==> src/rtl/branch_pkg.sv <==
// Shared definitions for the branch resolution unit: funct3 encodings and the S1 control payload.
// Optional statistics counters in the top are enabled with the BRU_STATS_EN macro.
package branch_pkg;

  localparam logic [2:0] F3_BEQ  = 3'b000;
  localparam logic [2:0] F3_BNE  = 3'b001;
  localparam logic [2:0] F3_BLT  = 3'b100;
  localparam logic [2:0] F3_BGE  = 3'b101;
  localparam logic [2:0] F3_BLTU = 3'b110;
  localparam logic [2:0] F3_BGEU = 3'b111;

  typedef struct packed {
    logic [2:0] funct3;
    logic       pred_taken;
  } s1_payload_t;

  // 010 and 011 are the only reserved encodings in the branch major opcode.
  function automatic logic f3_is_illegal(input logic [2:0] f3);
    return f3[2:1] == 2'b01;
  endfunction

endpackage

==> src/rtl/branch_cond_eval.sv <==
// Combinational branch condition evaluation: equality plus signed/unsigned less-than,
// selected by funct3.
module branch_cond_eval
  import branch_pkg::*;
#(
  parameter int XLEN = 32
) (
  input  logic [2:0]      funct3,
  input  logic [XLEN-1:0] rs1,
  input  logic [XLEN-1:0] rs2,
  output logic            taken,
  output logic            illegal
);

  logic signed [XLEN-1:0] rs1_s;
  logic signed [XLEN-1:0] rs2_s;
  logic                   eq;
  logic                   lt;
  logic                   ltu;

  assign rs1_s = rs1;
  assign rs2_s = rs2;
  assign eq    = rs1 == rs2;
  assign lt    = rs1_s < rs2_s;
  assign ltu   = rs1 < rs2;

  always_comb begin
    taken   = 1'b0;
    illegal = f3_is_illegal(funct3);
    case (funct3)
      F3_BEQ:  taken = eq;
      F3_BNE:  taken = !eq;
      F3_BLT:  taken = lt;
      F3_BGE:  taken = !lt;
      F3_BLTU: taken = ltu;
      F3_BGEU: taken = !ltu;
      default: taken = 1'b0;
    endcase
  end

endmodule

==> src/rtl/branch_resolve_unit.sv <==
// Two-stage branch resolution unit (S1 operands, S2 result) with valid/ready flow control and flush.
// Defining BRU_STATS_EN adds saturating branch and mispredict counters.
module branch_resolve_unit
  import branch_pkg::*;
#(
  parameter int XLEN       = 32,
  parameter int ILEN_BYTES = 4
) (
  input  logic            clk,
  input  logic            rst,
  input  logic            in_valid,
  output logic            in_ready,
  input  logic [2:0]      in_funct3,
  input  logic [XLEN-1:0] in_rs1,
  input  logic [XLEN-1:0] in_rs2,
  input  logic [XLEN-1:0] in_pc,
  input  logic [XLEN-1:0] in_imm,
  input  logic            in_pred_taken,
  input  logic            flush,
  output logic            out_valid,
  input  logic            out_ready,
  output logic            out_taken,
  output logic [XLEN-1:0] out_redirect_pc,
  output logic            out_mispredict,
  output logic            out_illegal
`ifdef BRU_STATS_EN
  ,
  output logic [31:0]     stat_branches,
  output logic [31:0]     stat_mispredicts
`endif
);

  s1_payload_t     ctrl_p1_q, ctrl_p1_d;
  logic [XLEN-1:0] rs1_p1_q, rs1_p1_d;
  logic [XLEN-1:0] rs2_p1_q, rs2_p1_d;
  logic [XLEN-1:0] pc_p1_q, pc_p1_d;
  logic [XLEN-1:0] imm_p1_q, imm_p1_d;
  logic            vld_p1_q, vld_p1_d;

  logic            vld_p2_q, vld_p2_d;
  logic            taken_p2_q, taken_p2_d;
  logic [XLEN-1:0] redirect_p2_q, redirect_p2_d;
  logic            mispredict_p2_q, mispredict_p2_d;
  logic            illegal_p2_q, illegal_p2_d;

  logic            s2_adv;
  logic            accept;
  logic            load_p2;
  logic            taken_p1;
  logic            illegal_p1;

  branch_cond_eval #(.XLEN(XLEN)) u_cond (
    .funct3  (ctrl_p1_q.funct3),
    .rs1     (rs1_p1_q),
    .rs2     (rs2_p1_q),
    .taken   (taken_p1),
    .illegal (illegal_p1)
  );

  always_comb begin
    s2_adv   = !vld_p2_q || out_ready;
    in_ready = (!vld_p1_q || s2_adv) && !flush;
    accept   = in_valid && in_ready;
    load_p2  = s2_adv && vld_p1_q && !flush;

    ctrl_p1_d = ctrl_p1_q;
    rs1_p1_d  = rs1_p1_q;
    rs2_p1_d  = rs2_p1_q;
    pc_p1_d   = pc_p1_q;
    imm_p1_d  = imm_p1_q;
    if (accept) begin
      ctrl_p1_d.funct3     = in_funct3;
      ctrl_p1_d.pred_taken = in_pred_taken;
      rs1_p1_d             = in_rs1;
      rs2_p1_d             = in_rs2;
      pc_p1_d              = in_pc;
      imm_p1_d             = in_imm;
    end

    // Flush beats both accept and stall; an empty or draining S1 refills from the input.
    if (flush)       vld_p1_d = 1'b0;
    else if (accept) vld_p1_d = 1'b1;
    else if (s2_adv) vld_p1_d = 1'b0;
    else             vld_p1_d = vld_p1_q;

    if (flush)       vld_p2_d = 1'b0;
    else if (s2_adv) vld_p2_d = vld_p1_q;
    else             vld_p2_d = vld_p2_q;

    taken_p2_d      = taken_p2_q;
    redirect_p2_d   = redirect_p2_q;
    mispredict_p2_d = mispredict_p2_q;
    illegal_p2_d    = illegal_p2_q;
    if (load_p2) begin
      taken_p2_d      = taken_p1;
      redirect_p2_d   = taken_p1 ? (pc_p1_q + imm_p1_q) : (pc_p1_q + XLEN'(ILEN_BYTES));
      mispredict_p2_d = taken_p1 != ctrl_p1_q.pred_taken;
      illegal_p2_d    = illegal_p1;
    end
  end

  // ---- S1: operand register (data needs no reset, vld_p1_q qualifies it) ----
  always_ff @(posedge clk) begin
    ctrl_p1_q <= ctrl_p1_d;
    rs1_p1_q  <= rs1_p1_d;
    rs2_p1_q  <= rs2_p1_d;
    pc_p1_q   <= pc_p1_d;
    imm_p1_q  <= imm_p1_d;
  end

  // ---- S2: result register ----
  always_ff @(posedge clk or posedge rst) begin
    if (rst) begin
      vld_p1_q        <= 1'b0;
      vld_p2_q        <= 1'b0;
      taken_p2_q      <= 1'b0;
      redirect_p2_q   <= '0;
      mispredict_p2_q <= 1'b0;
      illegal_p2_q    <= 1'b0;
    end else begin
      vld_p1_q        <= vld_p1_d;
      vld_p2_q        <= vld_p2_d;
      taken_p2_q      <= taken_p2_d;
      redirect_p2_q   <= redirect_p2_d;
      mispredict_p2_q <= mispredict_p2_d;
      illegal_p2_q    <= illegal_p2_d;
    end
  end

  assign out_valid       = vld_p2_q;
  assign out_taken       = taken_p2_q;
  assign out_redirect_pc = redirect_p2_q;
  assign out_mispredict  = mispredict_p2_q;
  assign out_illegal     = illegal_p2_q;

`ifdef BRU_STATS_EN
  logic [31:0] stat_br_q, stat_br_d;
  logic [31:0] stat_mp_q, stat_mp_d;
  logic        done;

  always_comb begin
    // An op sitting in S2 on a flush edge is killed, so it is not counted.
    done      = vld_p2_q && out_ready && !flush;
    stat_br_d = stat_br_q;
    stat_mp_d = stat_mp_q;
    if (done && stat_br_q != 32'hFFFF_FFFF) stat_br_d = stat_br_q + 32'd1;
    if (done && mispredict_p2_q && stat_mp_q != 32'hFFFF_FFFF) stat_mp_d = stat_mp_q + 32'd1;
  end

  always_ff @(posedge clk or posedge rst) begin
    if (rst) begin
      stat_br_q <= '0;
      stat_mp_q <= '0;
    end else begin
      stat_br_q <= stat_br_d;
      stat_mp_q <= stat_mp_d;
    end
  end

  assign stat_branches    = stat_br_q;
  assign stat_mispredicts = stat_mp_q;
`endif

endmodule

==> config.mk <==
export PLATFORM = ihp-sg13g2
export DESIGN_NAME = branch_resolve_unit
export DESIGN_NICKNAME = d
export VERILOG_FILES = /design/src/rtl/branch_pkg.sv /design/src/rtl/branch_cond_eval.sv /design/src/rtl/branch_resolve_unit.sv
export SDC_FILE = /design/constraint.sdc
export NUM_CORES = 1
export LEC_CHECK = 0
export ABC_CLOCK_PERIOD_IN_PS = 6880
export BUFFER_PORTS_ARGS = -buffer_cell sg13g2_buf_2
export CORE_MARGIN = 18
export CORE_UTILIZATION = 50
export CTS_CLUSTER_DIAMETER = 80
export DETAILED_ROUTE_END_ITERATION = 16
export PLACE_DENSITY = 0.73
export SYNTH_ARGS = -nofsm -noshare
export SYNTH_HDL_FRONTEND = slang
export SYNTH_HIERARCHICAL = 1
export SYNTH_SLANG_ARGS = --single-unit
==> constraint.sdc <==
create_clock -name clk -period 6.88 [get_ports clk]
set_input_delay 1.032 -clock clk [delete_from_list [all_inputs] [get_ports clk]]
set_output_delay 1.032 -clock clk [all_outputs]
set_load 0.05 [all_outputs]
==> PnR_summary.wiki, run 1 <==
{| class="wikitable"
! Metric !! Value
|-
| Highest metal layer used by the detailed router || Metal5
|-
| Net count of the finished layout || 1,539
|-
| DRC violation count after routing || 0
|-
| Failing checks || max-fanout violations
|-
| Routed length on Metal4 || 727 um
|-
| Die width || 226 um
|-
| Worst-margin pin slew || 636 ps
|-
| Core Region || 35,800 sq um
|-
| Switching portion of total power || 0.264
|-
| Number of warnings printed during yosys synthesis || 4
|-
| Worst-path maximum fanout || 8
|-
| Critical path launch point type || flip-flop
|-
| Initial Util || 0.504
|-
| Average cell area after synthesis || 16.9 sq um
|-
| PostCTS Resize Cnt || 0
|-
| Endpoints failing setup || 0
|-
| Final RePlAce weighted congestion || 0.532
|-
| Final max-slew violation count || 0
|-
| Slew headroom || 0.746
|-
| Final critical-path share of the clock period || 0.448
|-
| Number of standard-cell rows in the floorplan || 50
|-
| Root buffer cell || sg13g2_buf_8
|-
| Total wire length || 34.8 mm
|-
| Detailed placement HPWL || 27.7 mm
|-
| Combined area of all synthesized cells || 18,100 sq um
|-
| Critical Path Max Stage Delay || 280 ps
|-
| Area occupied by multi-input gates || 8840 sq um
|-
| Drt via density || 5.78
|-
| Cell internal power dissipation || 2.61 mW
|-
| Setup repair after global routing missed its margin || no
|-
| Post-Place Setup Slack || 3810 ps
|-
| Number of distinct library cells after synthesis || 38
|-
| Antenna violations before repair || 0
|-
| Floorplan die area || 51,100 sq um
|-
| Kind of capture point of the worst setup path || flip-flop
|-
| Global-route wire length before repair || 54.9 mm
|-
| Clock network power share || 0.287
|-
| Setup TNS Final || 0 ps
|-
| Maximum buffer depth of the clock tree || 3
|-
| Most area-hungry cell type in the Yosys netlist || sg13g2_dfrbpq_1
|-
| Clock sink count || 169
|-
| Total routing resource utilization after global routing || 0.0911
|-
| Cell count after synthesis || 1,069
|-
| Mux cell area share after synthesis || 0.144
|-
| Fillers || 1,856
|-
| Synth Register Bits || 169
|-
| Largest net degree at the start of global routing || 17
|-
| Share of total power in combinational logic || 0.233
|-
| Routed length per placed instance || 24.7 um
|-
| Status || finished with violations
|-
| # Post-CTS Setup Buffers || 0
|-
| Initial DRC Count || 470
|-
| Sequential Power Share || 0.480
|-
| List of cells traversed by the critical path || nand2b_1 > nand4_1 > nor4_2 > nand4_1 > or4_1 > or4_1 > and4_1 > or2_1 > nand4_1 > buf_1 > buf_1 > buf_1 > buf_1 > nand2_1 > or4_1 > nand4_1 > xnor2_1 > o21ai_1
|-
| Compound-Gate Fraction of Synth Area || 0.103
|-
| Clock latency at the later pin of the worst-skew pair || 370 ps
|-
| Ratio of cells with drive above 1 in the final layout || 0.164
|-
| Sum of overflow across all layers after global routing || 0
|-
| Final Hold Violating Endpoints || 0
|-
| Worst path arrival time || 3330 ps
|-
| Total length of routed Metal3 wires || 15.7 mm
|-
| Net Sw Power || 0.940 mW
|-
| Ant diodes || 0
|-
| Die outline height || 226 um
|-
| Clock buffers created by TritonCTS || 49
|-
| Max stage delay cell, worst path || sg13g2_or4_1
|-
| Pwr/cell area || 163 nW/um^2
|-
| Class of the worst hold path || flip-flop to flip-flop
|-
| Worst-path clk slew || 30 ps
|-
| Final Core Density || 0.610
|-
| Area fraction of the dominant cell type after synthesis || 0.458
|-
| Number of hold buffers added after CTS || 0
|-
| Main combinational cell family by area after synthesis || simple AND/OR/NAND/NOR gates
|-
| Maximum achievable frequency || 325 MHz
|-
| Worst clock skew || 9.62 ps
|-
| Xor and xnor fraction of the mapped netlist area || 0.0562
|-
| Flop2flop setup slack || 3800 ps
|-
| Detailed-route via count || 8,142
|-
| Critical path data required time || 7130 ps
|-
| Critical path type || flip-flop to flip-flop
|-
| Detailed-routing wirelength on Metal2 || 18.4 mm
|-
| Max-cap viol count || 0
|-
| H-tree lvl count || 5
|-
| Final critical-path required period || 3080 ps
|-
| Part of the Yosys area used for sequential elements || 0.458
|-
| Number of max-fanout violations in the final report || 1
|-
| Num tapcells || 0
|-
| DRT antenna net count || 0
|-
| First-pass iteration count of the detailed router || 6
|-
| Biggest area contributors in the synthesized netlist || sg13g2_dfrbpq_1 (46%), sg13g2_mux2_1 (14%), sg13g2_o21ai_1 (4.2%)
|-
| Number of ports placed on the die boundary || 174
|-
| Maximum ir drop on the vdd rail || 2050 uV
|-
| Fraction of the mapped netlist area in simple logic gates || 0.186
|-
| Layout overhead on the synthesized area || 21.0%
|-
| IO Port Bufs || 173
|-
| PnR worst setup slack || 3800 ps
|-
| Sequential standard cell area || 8280 sq um
|-
| TritonCTS clock tree || built
|-
| Via count of the first global-routing pass || 8,365
|-
| Leakage power of the design || 1020 nW
|}
layer usage:
layer / track usage / vias up
Metal5: 0 / -
Metal4: 0 / 2
Metal3: 0.146 / 127
Metal1: - / 4381
Metal2: 0.227 / 3632
worst paths after layout:
path,start,endpoint,cells after the start
worst max-delay path,rs2_p1_q[26]$_DFFE_PP_,out_redirect_pc[19]$_DFFE_PP0P_,18
worst min-delay path,out_redirect_pc[16]$_DFFE_PP0P_,out_redirect_pc[16]$_DFFE_PP0P_,2
worst max register to register,rs2_p1_q[26]$_DFFE_PP_,out_redirect_pc[19]$_DFFE_PP0P_,18
worst min register to register,out_redirect_pc[16]$_DFFE_PP0P_,out_redirect_pc[16]$_DFFE_PP0P_,2
max in group asynchronous,rst,out_redirect_pc[28]$_DFFE_PP0P_,5
min in group asynchronous,rst,out_redirect_pc[12]$_DFFE_PP0P_,2
synth_stat cells, drive strengths merged:
cell	number
dfrbpq	169
mux2	143
nand2	95
o21ai	83
buf	78
a21oi	64
nor2	59
inv	47
nand2b	41
xnor2	37
xor2	33
nand3	32
nor3	25
nand4	24
nor2b	24
a221oi	19
and2	17
a21o	13
or2	13
nor4	10
or4	10
and3	9
a22oi	8
nand3b	6
and4	5
or3	4
tiehi	1
flip-flops by register name, summed over array words and instances (netlist names):
register and flops:
out_valid 1, out_taken 1, vld_p1_q 1, out_mispredict 1
ctrl_p1_q 4, rs2_p1_q 32, imm_p1_q 32, pc_p1_q 32
out_illegal 1, out_redirect_pc 32, rs1_p1_q 32
final cells by class:
cell class,instances,share of cell area
Sequential cell,169,0.379
Inverter,47,0.0117
Tie cell,132,0.0438
Multi-Input combinational cell,774,0.404
Clock inverter,9,0.00224
Clock buffer,49,0.0688
Timing Repair Buffer,229,0.0904
cell usage in the layout (no fill, tap or decap), types with 40 or more instances in the layout:
cell type	netlist	routed
sg13g2_buf_2	10	173
sg13g2_dfrbpq_1	169	169
sg13g2_mux2_1	141	141
sg13g2_tiehi	1	132
sg13g2_nand2_1	94	94
sg13g2_o21ai_1	83	83
sg13g2_a21oi_1	64	64
sg13g2_nor2_1	59	59
sg13g2_inv_1	47	56
sg13g2_buf_1	61	56
sg13g2_nand2b_1	40	40
through the flow:
step,instance area (sq um),cells,total power [mW],hold slack (ps)
detailed placement,20300,1351,2.54,275
floorplan,19000,1200,2.32,299
CTS,21900,1409,3.57,283
global placement,20300,1351,2.52,271
finish,21900,1409,3.55,282
global route,21900,1409,3.72,292
kinds of logic (layout without fill, tap and decap cells):
family                    after synthesis  count (layout)
DFF                                   169             169
muxes                                 143             143
xor gates and xnor gates               70              70
AOI/OAI and AO/OA                     187             187
buffers and inverters                 125             334
and+or+nand+nor                       374             374
other                                   1             132
critical path: cells and delay by family (launching register included):
kind,cells,cell delay [ps]
flops,1,220
compound gates,1,70
simple gates,12,1800
xor+xnor,1,100
buf+inv,4,770
power groups by stage:
stage	Combinational [mW]	Clock, mW	Sequential [mW]
6_report	0.829	1.02	1.71
5_1_grt	0.908	1.08	1.73
4_1_cts	0.828	1.03	1.71
3_5_place_dp	0.823	0	1.72
3_3_place_gp	0.809	0	1.71
2_1_floorplan	0.530	0	1.79
No activity file was read; power rests on OpenSTA's default activity.
==> inputs of run 2 (changes only) <==
Settings changed: ABC_CLOCK_PERIOD_IN_PS 6880 to 3000.
Clock period 6.88 ns to 3 ns, I/O delays scaled along.
==> run 2 against run 1 <==
The run still ends with max-fanout violations unresolved. Largest cell class unchanged. Clock-buffer cell count stayed put. Largest power group unchanged. Highest routed layer is now Metal4. Final area is 0.48% higher. Critical path type unchanged. Non-clock buffer count is 11 higher.
==> PnR_summary.wiki, run 2 (synthesis results as in run 1) <==
{| class="wikitable"
! Metric !! Value
|-
| Status || finished with violations
|-
| Failing checks || max-fanout violations
|-
| Routed length on Metal4 || 818 um
|-
| Clock network power share || 0.288
|-
| Total wire length || 35.3 mm
|-
| Highest metal layer used by the detailed router || Metal4
|-
| Ratio of cells with drive above 1 in the final layout || 0.167
|-
| Final max-slew violation count || 0
|-
| Final Power || 8.21 mW
|-
| Total routing resource utilization after global routing || 0.0913
|-
| Clock latency at the later pin of the worst-skew pair || 380 ps
|-
| Root buffer cell || sg13g2_buf_8
|-
| Maximum ir drop on the vdd rail || 4750 uV
|-
| Final critical-path share of the clock period || 0.927
|-
| Clock buffers created by TritonCTS || 49
|-
| Leakage power of the design || 1000 nW
|-
| Core Region || 35,800 sq um
|-
| Worst-path maximum fanout || 8
|-
| Worst-path clk slew || 30 ps
|-
| Most common library cell in the layout ignoring fill and taps || sg13g2_buf_2
|-
| Detailed placement HPWL || 27.6 mm
|-
| Number of standard-cell rows in the floorplan || 50
|-
| Worst-margin pin slew || 525 ps
|-
| Sum of overflow across all layers after global routing || 0
|-
| Drt via density || 5.76
|-
| Critical path launch point || rs2_p1_q[26]$_DFFE_PP_
|-
| Leading cell types in the layout, fill and taps excluded || sg13g2_buf_2 (178), sg13g2_dfrbpq_1 (169), sg13g2_mux2_1 (141), sg13g2_tiehi (132), sg13g2_nand2_1 (94)
|-
| Die outline height || 226 um
|-
| Share of total power in combinational logic || 0.235
|-
| Slew headroom || 0.791
|-
| Global-route wire length before repair || 54.9 mm
|-
| First-pass iteration count of the detailed router || 5
|-
| Largest net degree at the start of global routing || 17
|-
| Critical path data required time || 3250 ps
|-
| Number of max-fanout violations in the final report || 1
|-
| Net count of the finished layout || 1,550
|-
| # Post-CTS Setup Buffers || 0
|-
| Post-Place Setup Slack || 267 ps
|-
| Via count of the first global-routing pass || 8,345
|-
| Cell internal power dissipation || 6.02 mW
|-
| Final RePlAce weighted congestion || 0.532
|-
| Total length of routed Metal3 wires || 16.1 mm
|-
| Routed length per placed instance || 24.9 um
|-
| Endpoints failing setup || 0
|-
| End point of the critical path || out_redirect_pc[19]$_DFFE_PP0P_
|-
| Setup TNS Final || 0 ps
|-
| Reg2Reg Capture Point || out_redirect_pc[19]$_DFFE_PP0P_
|-
| Class of the worst hold path || input port to flip-flop
|-
| DRT antenna net count || 0
|-
| Initial Util || 0.504
|-
| Initial DRC Count || 371
|-
| Worst path arrival time || 3030 ps
|-
| Critical path type || flip-flop to flip-flop
|-
| Final instance count without filler cells || 1,420
|-
| Maximum achievable frequency || 360 MHz
|-
| Area after DPL || 20,400 sq um
|-
| Sequential Power Share || 0.476
|-
| Final Core Density || 0.613
|-
| Antenna violations before repair || 0
|-
| Switching portion of total power || 0.267
|-
| Setup repair after global routing missed its margin || no
|-
| TritonCTS clock tree || built
|-
| Start of the worst register-to-register path || rs2_p1_q[26]$_DFFE_PP_
|-
| Final critical-path required period || 2780 ps
|-
| IO Port Bufs || 173
|-
| Placed cells || 1,362
|-
| Number of ports placed on the die boundary || 174
|-
| Layout overhead on the synthesized area || 21.6%
|-
| Post-route worst hold slack || 216 ps
|-
| Maximum buffer depth of the clock tree || 3
|-
| Num tapcells || 0
|-
| Die width || 226 um
|-
| Worst clock skew || 12.0 ps
|-
| Flop2flop setup slack || 220 ps
|-
| Reg2reg path depth || 17
|-
| Number of hold buffers added after CTS || 0
|-
| Pwr/cell area || 374 nW/um^2
|-
| H-tree lvl count || 5
|-
| PostCTS Resize Cnt || 0
|-
| Floorplan die area || 51,100 sq um
|-
| Max-cap viol count || 0
|-
| Critical path launch point type || flip-flop
|-
| Clock sink count || 169
|-
| Detailed-route via count || 8,181
|-
| Detailed-routing wirelength on Metal2 || 18.3 mm
|-
| PnR worst setup slack || 219 ps
|-
| DRC violation count after routing || 0
|-
| Net Sw Power || 2.19 mW
|-
| Final Hold Violating Endpoints || 0
|-
| Area of all placed cells without fillers || 22,000 sq um
|-
| Ant diodes || 0
|-
| Kind of capture point of the worst setup path || flip-flop
|}
run 2: worst min path at each step:
stage	depth (start not counted)	slack [ps]	start	to
after floorplan	2	300	vld_p1_q$_DFFE_PP0P_	out_valid$_DFFE_PP0P_
after global placement	2	270	out_redirect_pc[26]$_DFFE_PP0P_	out_redirect_pc[26]$_DFFE_PP0P_
after detailed placement	2	280	out_redirect_pc[11]$_DFFE_PP0P_	out_redirect_pc[11]$_DFFE_PP0P_
after CTS	2	190	flush	vld_p1_q$_DFFE_PP0P_
after global routing	2	170	flush	vld_p1_q$_DFFE_PP0P_
final	2	220	flush	vld_p1_q$_DFFE_PP0P_
run 2: layout make-up:
type	instances	area [sq um]
sequential	169	8280
clock buffer	49	1500
fill	1870	13900
inverter	47	256
clock inverter	9	49.0
timing repair buffer	240	2080
multi-input combinational	774	8840
tie	132	958
run 2: worst max-delay path: stages (launching register included):
cell and delay (ps):
sg13g2_dfrbpq_1 220, sg13g2_nand2b_1 130, sg13g2_nand4_1 220, sg13g2_nor4_2 230, sg13g2_nand4_1 220, sg13g2_or4_1 260
sg13g2_or4_1 210, sg13g2_and4_1 100, sg13g2_nand4_1 50, sg13g2_nand4_1 180, sg13g2_buf_2 180, sg13g2_buf_2 130
sg13g2_buf_2 110, sg13g2_nand2_1 40, sg13g2_or4_1 80, sg13g2_nand4_1 100, sg13g2_xnor2_1 120, sg13g2_o21ai_1 80
run 2: per-layer routing:
metal | global-route usage | vias up
Metal5 | 0 | -
Metal4 | 0.00181 | 0
Metal3 | 0.150 | 149
Metal2 | 0.222 | 3634
Metal1 | - | 4398
run 2: power by group through the flow:
stage               Combinational, mW  Sequential [mW]  Clock, mW
finish                           1.93             3.91       2.37
global route                     2.10             3.97       2.50
CTS                              1.93             3.92       2.39
detailed placement               1.91             3.94          0
global placement                 1.88             3.93          0
floorplan                        1.22             4.11          0
